`config.mk`:
```
export PLATFORM = ihp-sg13g2
export DESIGN_NAME = passcode_entry_fsm_flat
export DESIGN_NICKNAME = d
export VERILOG_FILES = /design/src/rtl/passcode_entry_fsm_pkg.sv /design/src/rtl/passcode_entry_fsm_if.sv /design/src/rtl/passcode_entry_fsm_btn_sync_edge.sv /design/src/rtl/passcode_entry_fsm.sv /design/src/flat_wrapper.sv
export SDC_FILE = /design/constraint.sdc
export NUM_CORES = 1
export LEC_CHECK = 0
export ABC_AREA = 1
export BUFFER_PORTS_ARGS = -buffer_cell sg13g2_buf_2
export CORE_MARGIN = 20
export CORE_UTILIZATION = 42
export DETAILED_ROUTE_END_ITERATION = 8
export GPL_ROUTABILITY_DRIVEN = 0
export PLACE_DENSITY = 0.63
export SYNTH_ARGS = -nofsm -noshare
export SYNTH_HDL_FRONTEND = slang
export SYNTH_SLANG_ARGS = --single-unit
```
`constraint.sdc`:
```
create_clock -name clk -period 2.45 [get_ports clk]
set_input_delay 0.6125 -clock clk [delete_from_list [all_inputs] [get_ports clk]]
set_output_delay 0.6125 -clock clk [all_outputs]
set_load 0.02 [all_outputs]
```
`src/rtl/passcode_entry_fsm_pkg.sv`:
```
// Shared types and constants for the passcode entry path.
package passcode_entry_fsm_pkg;

    typedef enum logic [2:0] {
        StEntry,
        StCheck,
        StUnlocked,
        StFail,
        StLockout
    } state_e;

    // Decoder shows "F" for this value.
    localparam logic [3:0]  COUNT_ERR   = 4'hF;
    localparam int unsigned CODE_DIGITS = 4;
    localparam logic [3:0]  BCD_MAX     = 4'd9;

    // Sizes the shared hold timer to the longest of the three hold periods.
    function automatic int unsigned max3(input int unsigned a, input int unsigned b,
                                         input int unsigned c);
        int unsigned m;
        m = (a > b) ? a : b;
        return (m > c) ? m : c;
    endfunction

endpackage

```
`src/rtl/passcode_entry_fsm_if.sv`:
```
// Switch/button inputs and decoder/status outputs of the passcode entry stage.
interface passcode_entry_fsm_if #(
    parameter int unsigned MAX_ATTEMPTS = 3
) ();

    localparam int unsigned AttW = $clog2(MAX_ATTEMPTS + 1);

    logic [3:0]      digit_in;
    logic            enter_btn;
    logic            clear_btn;
    logic [3:0]      counter_value;
    logic            unlock;
    logic            locked;
    logic            fail_pulse;
    logic            invalid_digit;
    logic [AttW-1:0] attempts;

    // Switch/button side.
    modport master (
        output digit_in, enter_btn, clear_btn,
        input  counter_value, unlock, locked, fail_pulse, invalid_digit, attempts
    );

    // Entry FSM side.
    modport slave (
        input  digit_in, enter_btn, clear_btn,
        output counter_value, unlock, locked, fail_pulse, invalid_digit, attempts
    );

endinterface

```
`src/rtl/passcode_entry_fsm_btn_sync_edge.sv`:
```
// Two-flop synchroniser plus registered rising-edge detector for a debounced button.
// The pulse is one cycle wide and appears three clock edges after the pin rises.
module passcode_entry_fsm_btn_sync_edge (
    input  logic clk,
    input  logic rst_n,
    input  logic btn_i,
    output logic pulse_o
);

    logic sync1_q, sync2_q, prev_q, pulse_q;

    // Synchronise the pin and register a pulse on the first synchronised high sample.
    always_ff @(posedge clk or negedge rst_n) begin
        if (!rst_n) begin
            sync1_q <= 1'b0;
            sync2_q <= 1'b0;
            prev_q  <= 1'b0;
            pulse_q <= 1'b0;
        end else begin
            sync1_q <= btn_i;
            sync2_q <= sync1_q;
            prev_q  <= sync2_q;
            pulse_q <= sync2_q & ~prev_q;
        end
    end

    assign pulse_o = pulse_q;

endmodule

```
`src/rtl/passcode_entry_fsm.sv`:
```
// Passcode entry: collects four BCD digits, checks them against the stored code and
// grants unlock, shows a failure, or locks out after too many consecutive failures.
module passcode_entry_fsm
    import passcode_entry_fsm_pkg::*;
#(
    parameter logic [15:0] PASSCODE           = 16'h1234,
    parameter int unsigned MAX_ATTEMPTS       = 3,
    parameter int unsigned UNLOCK_HOLD_CYCLES = 50000000,
    parameter int unsigned FAIL_HOLD_CYCLES   = 25000000,
    parameter int unsigned LOCKOUT_CYCLES     = 250000000
) (
    input  logic                 clk,
    input  logic                 rst_n,
    passcode_entry_fsm_if.slave  bus
);

    localparam int unsigned AttW    = $clog2(MAX_ATTEMPTS + 1);
    localparam int unsigned HoldMax = max3(UNLOCK_HOLD_CYCLES, FAIL_HOLD_CYCLES, LOCKOUT_CYCLES);
    localparam int unsigned TimerW  = $clog2(HoldMax) + 1;

    // The timer is loaded with hold-1 so the state lasts exactly "hold" cycles.
    localparam logic [TimerW-1:0] UnlockLoad  = TimerW'(UNLOCK_HOLD_CYCLES - 1);
    localparam logic [TimerW-1:0] FailLoad    = TimerW'(FAIL_HOLD_CYCLES - 1);
    localparam logic [TimerW-1:0] LockoutLoad = TimerW'(LOCKOUT_CYCLES - 1);
    localparam logic [AttW:0]     MaxAtt      = (AttW + 1)'(MAX_ATTEMPTS);

    state_e            state_q;
    logic [15:0]       digits_q;
    logic [3:0]        counter_q;
    logic [TimerW-1:0] timer_q;
    logic [AttW-1:0]   attempts_q;
    logic              unlock_q, locked_q, fail_q, invalid_q;

    logic              enter_edge, clear_edge;
    logic [3:0]        count_inc;
    logic [AttW:0]     att_inc;

    passcode_entry_fsm_btn_sync_edge u_enter_sync (
        .clk     (clk),
        .rst_n   (rst_n),
        .btn_i   (bus.enter_btn),
        .pulse_o (enter_edge)
    );

    passcode_entry_fsm_btn_sync_edge u_clear_sync (
        .clk     (clk),
        .rst_n   (rst_n),
        .btn_i   (bus.clear_btn),
        .pulse_o (clear_edge)
    );

    // Next digit count and next attempt count (one bit wider so saturation is visible).
    always_comb begin
        count_inc = counter_q + 4'd1;
        att_inc   = {1'b0, attempts_q} + 1'b1;
    end

    // Entry FSM with digit register, shared hold timer, attempt counter and registered outputs.
    always_ff @(posedge clk or negedge rst_n) begin
        if (!rst_n) begin
            state_q    <= StEntry;
            digits_q   <= '0;
            counter_q  <= '0;
            timer_q    <= '0;
            attempts_q <= '0;
            unlock_q   <= 1'b0;
            locked_q   <= 1'b0;
            fail_q     <= 1'b0;
            invalid_q  <= 1'b0;
        end else begin
            fail_q    <= 1'b0;
            invalid_q <= 1'b0;
            unique case (state_q)
                StEntry: begin
                    // Clear wins over a simultaneous Enter.
                    if (clear_edge) begin
                        counter_q <= '0;
                        digits_q  <= '0;
                    end else if (enter_edge) begin
                        if (bus.digit_in > BCD_MAX) begin
                            invalid_q <= 1'b1;
                        end else begin
                            digits_q  <= {digits_q[11:0], bus.digit_in};
                            counter_q <= count_inc;
                            if (count_inc == 4'(CODE_DIGITS)) begin
                                state_q <= StCheck;
                            end
                        end
                    end
                end
                StCheck: begin
                    if (digits_q == PASSCODE) begin
                        state_q    <= StUnlocked;
                        unlock_q   <= 1'b1;
                        attempts_q <= '0;
                        timer_q    <= UnlockLoad;
                    end else begin
                        fail_q    <= 1'b1;
                        counter_q <= COUNT_ERR;
                        if (att_inc >= MaxAtt) begin
                            state_q    <= StLockout;
                            locked_q   <= 1'b1;
                            attempts_q <= AttW'(MAX_ATTEMPTS);
                            timer_q    <= LockoutLoad;
                        end else begin
                            state_q    <= StFail;
                            attempts_q <= att_inc[AttW-1:0];
                            timer_q    <= FailLoad;
                        end
                    end
                end
                StUnlocked: begin
                    if (clear_edge || timer_q == '0) begin
                        state_q   <= StEntry;
                        unlock_q  <= 1'b0;
                        counter_q <= '0;
                        digits_q  <= '0;
                    end else begin
                        timer_q <= timer_q - 1'b1;
                    end
                end
                StFail: begin
                    if (timer_q == '0) begin
                        state_q   <= StEntry;
                        counter_q <= '0;
                        digits_q  <= '0;
                    end else begin
                        timer_q <= timer_q - 1'b1;
                    end
                end
                StLockout: begin
                    if (timer_q == '0) begin
                        state_q    <= StEntry;
                        locked_q   <= 1'b0;
                        attempts_q <= '0;
                        counter_q  <= '0;
                        digits_q   <= '0;
                    end else begin
                        timer_q <= timer_q - 1'b1;
                    end
                end
                default: begin
                    state_q <= StEntry;
                end
            endcase
        end
    end

    assign bus.counter_value = counter_q;
    assign bus.unlock        = unlock_q;
    assign bus.locked        = locked_q;
    assign bus.fail_pulse    = fail_q;
    assign bus.invalid_digit = invalid_q;
    assign bus.attempts      = attempts_q;

endmodule

```
`src/flat_wrapper.sv`:
```
// flat-port wrapper written by rule: the top's interface ports become plain ports
module passcode_entry_fsm_flat import passcode_entry_fsm_pkg::*;
#(
    parameter logic [15:0] PASSCODE           = 16'h1234,
    parameter int unsigned MAX_ATTEMPTS       = 3,
    parameter int unsigned UNLOCK_HOLD_CYCLES = 50000000,
    parameter int unsigned FAIL_HOLD_CYCLES   = 25000000,
    parameter int unsigned LOCKOUT_CYCLES     = 250000000
)
  (clk, rst_n, bus_digit_in, bus_enter_btn, bus_clear_btn, bus_counter_value, bus_unlock, bus_locked, bus_fail_pulse, bus_invalid_digit, bus_attempts);
  passcode_entry_fsm_if #(.MAX_ATTEMPTS(MAX_ATTEMPTS)) bus_i ();
  input  logic clk;
  input  logic rst_n;
  input wire logic [$bits(bus_i.digit_in)-1:0] bus_digit_in;
  input wire logic [$bits(bus_i.enter_btn)-1:0] bus_enter_btn;
  input wire logic [$bits(bus_i.clear_btn)-1:0] bus_clear_btn;
  output wire logic [$bits(bus_i.counter_value)-1:0] bus_counter_value;
  output wire logic [$bits(bus_i.unlock)-1:0] bus_unlock;
  output wire logic [$bits(bus_i.locked)-1:0] bus_locked;
  output wire logic [$bits(bus_i.fail_pulse)-1:0] bus_fail_pulse;
  output wire logic [$bits(bus_i.invalid_digit)-1:0] bus_invalid_digit;
  output wire logic [$bits(bus_i.attempts)-1:0] bus_attempts;
  assign bus_i.digit_in = bus_digit_in;
  assign bus_i.enter_btn = bus_enter_btn;
  assign bus_i.clear_btn = bus_clear_btn;
  assign bus_counter_value = bus_i.counter_value;
  assign bus_unlock = bus_i.unlock;
  assign bus_locked = bus_i.locked;
  assign bus_fail_pulse = bus_i.fail_pulse;
  assign bus_invalid_digit = bus_i.invalid_digit;
  assign bus_attempts = bus_i.attempts;
  passcode_entry_fsm #(.PASSCODE(PASSCODE), .MAX_ATTEMPTS(MAX_ATTEMPTS), .UNLOCK_HOLD_CYCLES(UNLOCK_HOLD_CYCLES), .FAIL_HOLD_CYCLES(FAIL_HOLD_CYCLES), .LOCKOUT_CYCLES(LOCKOUT_CYCLES)) u_core (.clk(clk), .rst_n(rst_n), .bus(bus_i));
endmodule
```
==> reports/results.ini, run 1 <==
[worst_setup_path]
required_ns=2.64
r2r_slack_ns=0.45
worstReg2RegEnd=u_core.timer_q[6]
startpoint=u_core.timer_q[0]
endpoint_kind=flop
endpoint=u_core.timer_q[6]
worstPathArrival_ns=2.19
worstSetupStartpointType=flop
crit-reg2reg-launch=u_core.timer_q[0]
critical_path_class=reg -> reg
worstPathMaxFanout=7
reg2reg_depth=10

[logic_synthesis]
synth-seq-cells=66
syn_inst=412
ys.flop_type=dfrbpq_1
avgSynthCellArea_sq_um=14.74
synth_nets=420
ys_types=28
ys_warn_count=1
yosysSeqAreaShare_pct=53.26
syn_area_sq_um=6071

[grt]
grt_pass1_wl_um=16850
grt-ovfl-total=0
grt_max_degree=17
grt_use_total_pct=5.648
grt_antenna_before_repair=0
grt_pass1_vias=2854

[routing]
ant_nets=0
wl_per_cell_um=21.22
post-route-drc-count=0
first_pass_iters=4
wl_um=10100
vias=2815
vias_per_cell=5.914
drtIter0Drc=140

[die]
core_sq_um=14060
fp.dieW_um=160.2
taps=0
io_pins=18
initial_core_util_pct=43.17
die_area_sq_um=25670
die_h_um=160.2
rows=31

[clocking]
htree_levels=4
root_buffer=buf_4
cts_made_buffers=17
cts_setup_buffers=0
insertion_delay_ns=0.33
ctsHoldBuffers=0
clkSinkCount=66
cts_resized=0
clock_path_buffers=2
clk_pin_slew_worst_paths_ns=0.03
cts_tree=done

[pwr]
p_leak_nw=485.3
vdd_ir_drop_max_mv=6.449
power_density_nw_per_um2=584.5

[timing]
tns_ns=0
fin_skew_ns=0.003309
drv_fanout=1
period_needed_ns=1.996
finalHoldViolCount=0
tightest_slew_ns=0.2942
slew_headroom_pct=88.27
max_freq_ghz=0.5009
rsz0062_at_grt=no
post-route-period-util_pct=81.48
finalSetupViolCount=0
final-max-slew-violation-count=0
fin_ws_ns=0.4536

[final_layout]
nFillCells=839
n_antenna_cell=0
nets=472
area_growth_pct=11.72
final_area_sq_um=6782
fin_util_pct=48.23
drive_gt1_share_pct=9.244

[place]
portBuffers=17
dp_hpwl_um=7621
placed_area_sq_um=6314
post-place-ws_ns=0.4464

[run_status]
status=finished, violations left
violations=fanout limit

[run]
cap_violations=0

[min_path]
hp-class=reg -> reg

-- state kept, by name, summed over array words and instances, names as in the netlist, 2 cells and up --
name	flops
u_core.digits_q	16
u_core.state_q	3
u_core.timer_q	29
u_core.bus.counter_value	4
u_core.bus.attempts	2
-- Yosys cell counts, types with 6 or more instances --
master / number / area share, %
nand2_1: 99 / 12
a21oi_1: 26 / 3.9
nand2b_1: 9 / 1.3
nor2_1: 34 / 4.1
nor2b_1: 9 / 1.3
dfrbpq_1: 66 / 53
inv_1: 48 / 4.3
nor3_1: 9 / 1.3
buf_1: 6 / 0.72
nand3_1: 26 / 3.9
nand4_1: 6 / 1.1
o21ai_1: 35 / 5.2
-- worst max-delay path: stages, from the launching register on --
cell,delay [ns]
dfrbpq_1,0.20
nor2_2,0.07
nand4_1,0.22
nor4_1,0.20
nand4_1,0.31
o21ai_1,0.23
nand2_1,0.11
inv_1,0.15
buf_1,0.22
nand2_1,0.09
o21ai_1,0.05
-- through the flow --
stage	hold WS [ns]	instances	power, mW
floorplan	0.1836	412	2.824
global placement	0.1859	445	3.134
detailed placement	0.1842	445	3.148
CTS	0.1971	476	3.991
global route	0.1994	476	4.204
finish	0.1930	476	3.964
-- cells in the final DEF, fill, tap and decap left out, drive strengths merged, types with 5 or more instances in the layout --
master and instances:
inv 63, nand2b 10, nor2b 10, o21ai 35, buf 63, nand4 6, nand3 26, a21oi 26
nor3 10, nand2 102, nor4 5, a21o 5, nor2 36, dfrbpq 66
-- kinds of logic (layout without fill, tap and decap cells) --
| group | count (synthesis) | after routing | share of synthesized area, % |
|---|---|---|---|
| simple gates | 210 | 210 | 28.39 |
| xor+xnor | 3 | 3 | 0.7173 |
| flops | 66 | 66 | 53.26 |
| mux | 1 | 1 | 0.2989 |
| buf+inv | 62 | 126 | 6.456 |
| compound gates | 70 | 70 | 10.88 |
-- cell type report --
class	count	area [sq um]	area share, %
Multi-Input combinational cell	284	2446	36.06
Inverter	49	268.5	3.959
Clock inverter	14	76.20	1.124
Clock buffer	17	391.9	5.778
Timing Repair Buffer	46	366.5	5.404
Sequential cell	66	3233	47.67
-- how the worst min path moves through the flow --
stage	end	from	cells after the start	slack, ns
global placement	u_core.u_clear_sync.sync2_q	u_core.u_clear_sync.sync1_q	0	0.19
CTS	u_core.u_clear_sync.sync2_q	u_core.u_clear_sync.sync1_q	0	0.20
finish	u_core.u_clear_sync.sync2_q	u_core.u_clear_sync.sync1_q	0	0.19
global route	u_core.u_clear_sync.sync2_q	u_core.u_clear_sync.sync1_q	0	0.20
floorplan	u_core.u_clear_sync.sync2_q	u_core.u_clear_sync.sync1_q	0	0.18
detailed placement	u_core.u_clear_sync.sync2_q	u_core.u_clear_sync.sync1_q	0	0.18
-- layer usage --
metal / global-route usage, % / wire length, um
Metal2: 13.94 / 5308
Metal3: 9.175 / 4524
Metal4: 0.03529 / 266
Metal5: 0 / 0
-- where the power goes --
group | total, mW | switching (mW) | internal [mW]
clock network | 0.833 | 0.324 | 0.509
logic | 1.11 | 0.740 | 0.369
registers | 2.02 | 0.141 | 1.88
total | 3.96 | 1.21 | 2.76
(Power assumes the default switching activity.)
==> inputs of run 2 (changes only) <==
Settings changed: ABC_AREA 1 to 0, PLACE_DENSITY 0.63 to 0.65.
Clock period 2.45 ns to 1.83 ns, I/O delays scaled along.
==> reports/results.ini, run 2 <==
[worst_setup_path]
endpoint_kind=flop
worstPathMaxFanout=8
worstReg2RegEnd=u_core.digits_q[0]
critPathMaxStageDelay_ns=0.31
startpoint=u_core.timer_q[11]
worstPathArrival_ns=1.92
critical_path_class=reg -> reg
crit_chain=nor4_1 -> nand4_1 -> buf_2 -> or4_1 -> nand2_2 -> o21ai_1 -> buf_1 -> mux2_1
required_ns=2.04
crit-reg2reg-launch=u_core.timer_q[11]
worstSetupStartpointType=flop
r2r_slack_ns=0.12
critPathSlowestCell=or4_1
reg2reg_depth=8
path_buf_inv=2
cp_top_family=simple AND/OR/NAND/NOR gates

[timing]
max_freq_ghz=0.5852
fin_ws_ns=0.1213
period_needed_ns=1.709
whs_ns=0.1973
slew_headroom_pct=81.52
finalHoldViolCount=0
tns_ns=0
final-max-slew-violation-count=0
finalSetupViolCount=0
fin_skew_ns=0.01062
rsz0062_at_grt=no
tightest_slew_ns=0.4633
post-route-period-util_pct=93.37
drv_fanout=1

[final_layout]
largest-register=u_core.timer_q
n_antenna_cell=0
nFillCells=820
drive_gt1_share_pct=11.53
final_common_cell=dfrbpq_1
largest_register_ffs=29
area_growth_pct=11.48
layout_common_cells=dfrbpq_1, o21ai_1, buf_1, inv_1, and2_1
nets=421
seq_area_sq_um=3233
multi_input_area_sq_um=2631

[clocking]
clkSinkCount=66
htree_levels=4
cts_tree=done
cts_made_buffers=17
root_buffer=buf_4
insertion_delay_ns=0.34
clock_path_buffers=2
clk_pin_slew_worst_paths_ns=0.03

[routing]
wl_per_cell_um=25.05
first_pass_iters=4
ant_nets=0
drtIter0Drc=174
post-route-drc-count=0
wl_um=10650
vias=2787
vias_per_cell=6.558

[min_path]
worstHoldStart=u_core.u_clear_sync.sync1_q
hold_depth=0
hp-class=reg -> reg
hold_end=u_core.u_clear_sync.sync2_q

[logic_synthesis]
yosysMostFrequentCell=dfrbpq_1
ys_warn_count=1
yosys-top-cells-count=dfrbpq_1, o21ai_1, and2_1
synth_top_cell_by_area=dfrbpq_1
yosysSeqAreaShare_pct=52.17
synth_nets=361
avgSynthCellArea_sq_um=17.56
ys.flop_type=dfrbpq_1
ys_types=36
synth.top_cell.area_share_pct=52.17
synthTopCellsByArea=dfrbpq_1, mux2_1, o21ai_1
syn_inst=353
syn_area_sq_um=6198
synth-seq-cells=66

[pwr]
p_leak_nw=490.7
power_density_nw_per_um2=437.2
vdd_ir_drop_max_mv=5.248

[run_status]
violations=fanout limit
status=finished, violations left

[place]
dp_hpwl_um=7910
portBuffers=17
post-place-ws_ns=0.1081

[run]
cap_violations=0

[die]
die_h_um=161.5
core_sq_um=14170
io_pins=18
fp.dieW_um=161.5
taps=0
die_area_sq_um=26080
rows=31
initial_core_util_pct=43.73

[grt]
grt-ovfl-total=0
metal2_usage_pct=15.00
grt_pass1_vias=2800
grt_use_total_pct=5.862
grt_use_metal3_pct=9.138
top_usage_layer=Metal2
grt_max_degree=17
use_metal4_pct=0
grt_pass1_wl_um=17250
grt_antenna_before_repair=0

run 2: changes by cell type in the layout (fill, tap and decap cells not counted), moves of 6 or more:
cell | previous run | this run
buf_1 | 28 | 38
nor2_1 | 34 | 18
and2_1 | 0 | 24
nand3_1 | 26 | 12
inv_1 | 62 | 35
nand2_1 | 99 | 21
mux2_1 | 1 | 22
or3_1 | 0 | 6
a21oi_1 | 26 | 16
or2_1 | 1 | 7
run 2: worst max path at each step:
stage,to,cells after the start
6_report,u_core.digits_q[0],8
3_5_place_dp,u_core.digits_q[13],7
2_1_floorplan,u_core.digits_q[10],9
3_3_place_gp,u_core.digits_q[15],7
4_1_cts,u_core.timer_q[21],8
5_1_grt,u_core.digits_q[12],8
run 2: cell type report:
class                   count  area share [%]
flip-flops and latches     66           46.80
multi-input cells         249           38.08
clock buffers              17           5.672
repair buffers             58           6.696
inverters                  21           1.654
clock inverters            14           1.103
run 2: routing by layer:
metal,routed length [um],share of wire [%]
Metal2,5741,54
Metal3,4513,42
Metal4,393,3.7
Metal5,0,0
run 2: power breakdown:
group / internal [mW] / switching (mW) / total, mW
clock: 0.681 / 0.420 / 1.10
combinational: 0.00963 / 0.0227 / 0.0324
sequential: 1.88 / 0.00259 / 1.89
run 2: kinds of logic (layout without fill, tap and decap cells):
group                  count (synthesis)  count (layout)  share of synthesized area (%)
AND/OR/NAND/NOR                      147             147                          22.66
AO/OA/AOI/OAI                         77              77                          12.56
flip-flops                            66              66                          52.17
buffers and inverters                 38             110                          5.387
multiplexers                          23              23                          6.763
XOR/XNOR                               2               2                         0.4684
run 2: metrics by stage:
| stage | cells | power [mW] | utilization [%] | cell area, sq um |
|---|---|---|---|---|
| final | 425 | 3.020 | 48.75 | 6909 |
| after CTS | 424 | 3.047 | 48.68 | 6900 |
| after global routing | 425 | 3.115 | 48.75 | 6909 |
| after detailed placement | 393 | 1.938 | 45.38 | 6432 |
| after global placement | 393 | 1.937 | 45.38 | 6432 |
| after floorplan | 353 | 1.909 | - | 6198 |
run 2: timing repair:
action / CTS / global route
setup buffers: 0 / 1
hold buffers: 0 / 0
gates resized for setup: 0 / 0
endpoints found under the setup margin: 0 / 17
==> inputs of run 3 (changes only) <==
Settings changed: RECOVER_POWER set to 25.
==> reports/results.ini, run 3 (synthesis gave the netlist of run 2 again) <==
[place]
dpl.cell_count=393
portBuffers=17
placed_area_sq_um=6432
post-place-ws_ns=0.1081
dp_hpwl_um=7910

[run]
cap_violations=0

[die]
die_h_um=161.5
taps=0
io_pins=18
initial_core_util_pct=43.73
die_area_sq_um=26080
core_sq_um=14170
rows=31
fp.dieW_um=161.5

[pwr]
share_comb_of_total_power_pct=1.0
power_density_nw_per_um2=437.2
vdd_ir_drop_max_mv=5.238
power_frac_clock_pct=36.5
swShare_pct=14.73
netSwitchingPower_uw=444.6
sequentialPowerShare_pct=62.5
p_leak_nw=491.3
p_int_mw=2.574

[routing]
wl_um=10620
post-route-drc-count=0
drtIter0Drc=170
wl_metal2_um=5737
ant_nets=0
vias=2785
dr_wl_metal4_um=362
first_pass_iters=4
wl_per_cell_um=24.98
wl_metal3_um=4517
vias_per_cell=6.553

[timing]
slew_headroom_pct=81.54
post-route-period-util_pct=93.58
tns_ns=0
period_needed_ns=1.712
drv_fanout=1
whs_ns=0.1973
max_freq_ghz=0.5840
finalSetupViolCount=0
final-max-slew-violation-count=0
rsz0062_at_grt=no
finalHoldViolCount=0
fin_ws_ns=0.1175
fin_skew_ns=0.01121
tightest_slew_ns=0.4629

[worst_setup_path]
worstSetupStartpointType=flop
worstPathArrival_ns=1.93
critical_path_class=reg -> reg
worstPathMaxFanout=6
required_ns=2.05
endpoint_kind=flop

[final_layout]
n_antenna_cell=0
final_area_sq_um=6906
area_growth_pct=11.42
largest_register_ffs=29
stdcell_count=425
nets=421
final_common_cell=dfrbpq_1
layout_common_cells=dfrbpq_1, buf_1, o21ai_1, inv_1, and2_1
largest-register=u_core.timer_q
drive_gt1_share_pct=11.06

[grt]
grt_antenna_before_repair=0
grt_pass1_vias=2800
grt_use_total_pct=5.862
grt_max_degree=17
grt-ovfl-total=0
grt_pass1_wl_um=17250

[clocking]
clkSinkCount=66
clock_path_buffers=2
cts_made_buffers=17
htree_levels=4
root_buffer=buf_4
insertion_delay_ns=0.34
ctsHoldBuffers=0
clk_pin_slew_worst_paths_ns=0.03
cts_tree=done

[run_status]
status=finished, violations left
violations=fanout limit

[min_path]
hp-class=reg -> reg

run 3: layout make-up:
type	count	area, sq um
fillers	818	7268
clock inverters	14	76.20
clock buffers	17	391.9
flip-flops and latches	66	3233
inverters	21	114.3
multi-input cells	249	2631
repair buffers	58	459.0
run 3: path summary, 6_finish.rpt:
path / from / to / slack (ns) / cells after the start
max: u_core.timer_q[11] / u_core.timer_q[21] / 0.12 / 9
min: u_core.u_clear_sync.sync1_q / u_core.u_clear_sync.sync2_q / 0.20 / 0
max reg2reg: u_core.timer_q[11] / u_core.timer_q[21] / 0.12 / 9
min reg2reg: u_core.u_clear_sync.sync1_q / u_core.u_clear_sync.sync2_q / 0.20 / 0
max in group asynchronous: rst_n / u_core.timer_q[16] / 0.87 / 3
min in group asynchronous: rst_n / u_core.digits_q[15] / 0.43 / 1
run 3: power by group through the flow:
stage                     combinational, mW  clock, mW  sequential (mW)
after floorplan                     0.00344          0             1.91
after global placement               0.0327          0             1.90
after detailed placement             0.0331          0             1.90
after CTS                            0.0332       1.13             1.89
after global routing                 0.0357       1.19             1.89
final                                0.0316       1.10             1.89
run 3: critical path, cell delays in order (launching register included):
cell	delay, ns
dfrbpq_1	0.21
nor4_1	0.24
nand4_1	0.13
buf_2	0.12
buf_1	0.10
buf_1	0.14
nor4_1	0.16
nand3_1	0.19
nor2_1	0.13
mux2_1	0.18
run 3: per-stage QoR:
stage / util (%) / power, mW
after global routing: 48.72 / 3.114
after floorplan: - / 1.909
after detailed placement: 45.38 / 1.938
after global placement: 45.38 / 1.937
final: 48.72 / 3.019
after CTS: 48.68 / 3.047
run 3: layer usage:
metal / vias to the layer above / GRT usage, % / share of wire, %
Metal5: - / 0 / 0
Metal4: 0 / 0 / 3.4
Metal3: 87 / 9.138 / 43
Metal2: 1271 / 15.00 / 54
Metal1: 1427 / - / -
run 3: timing repair:
item                       4_1_cts  5_1_grt
setup buffers                    0        1
resized for setup                0        0
setup endpoints to repair        0       17
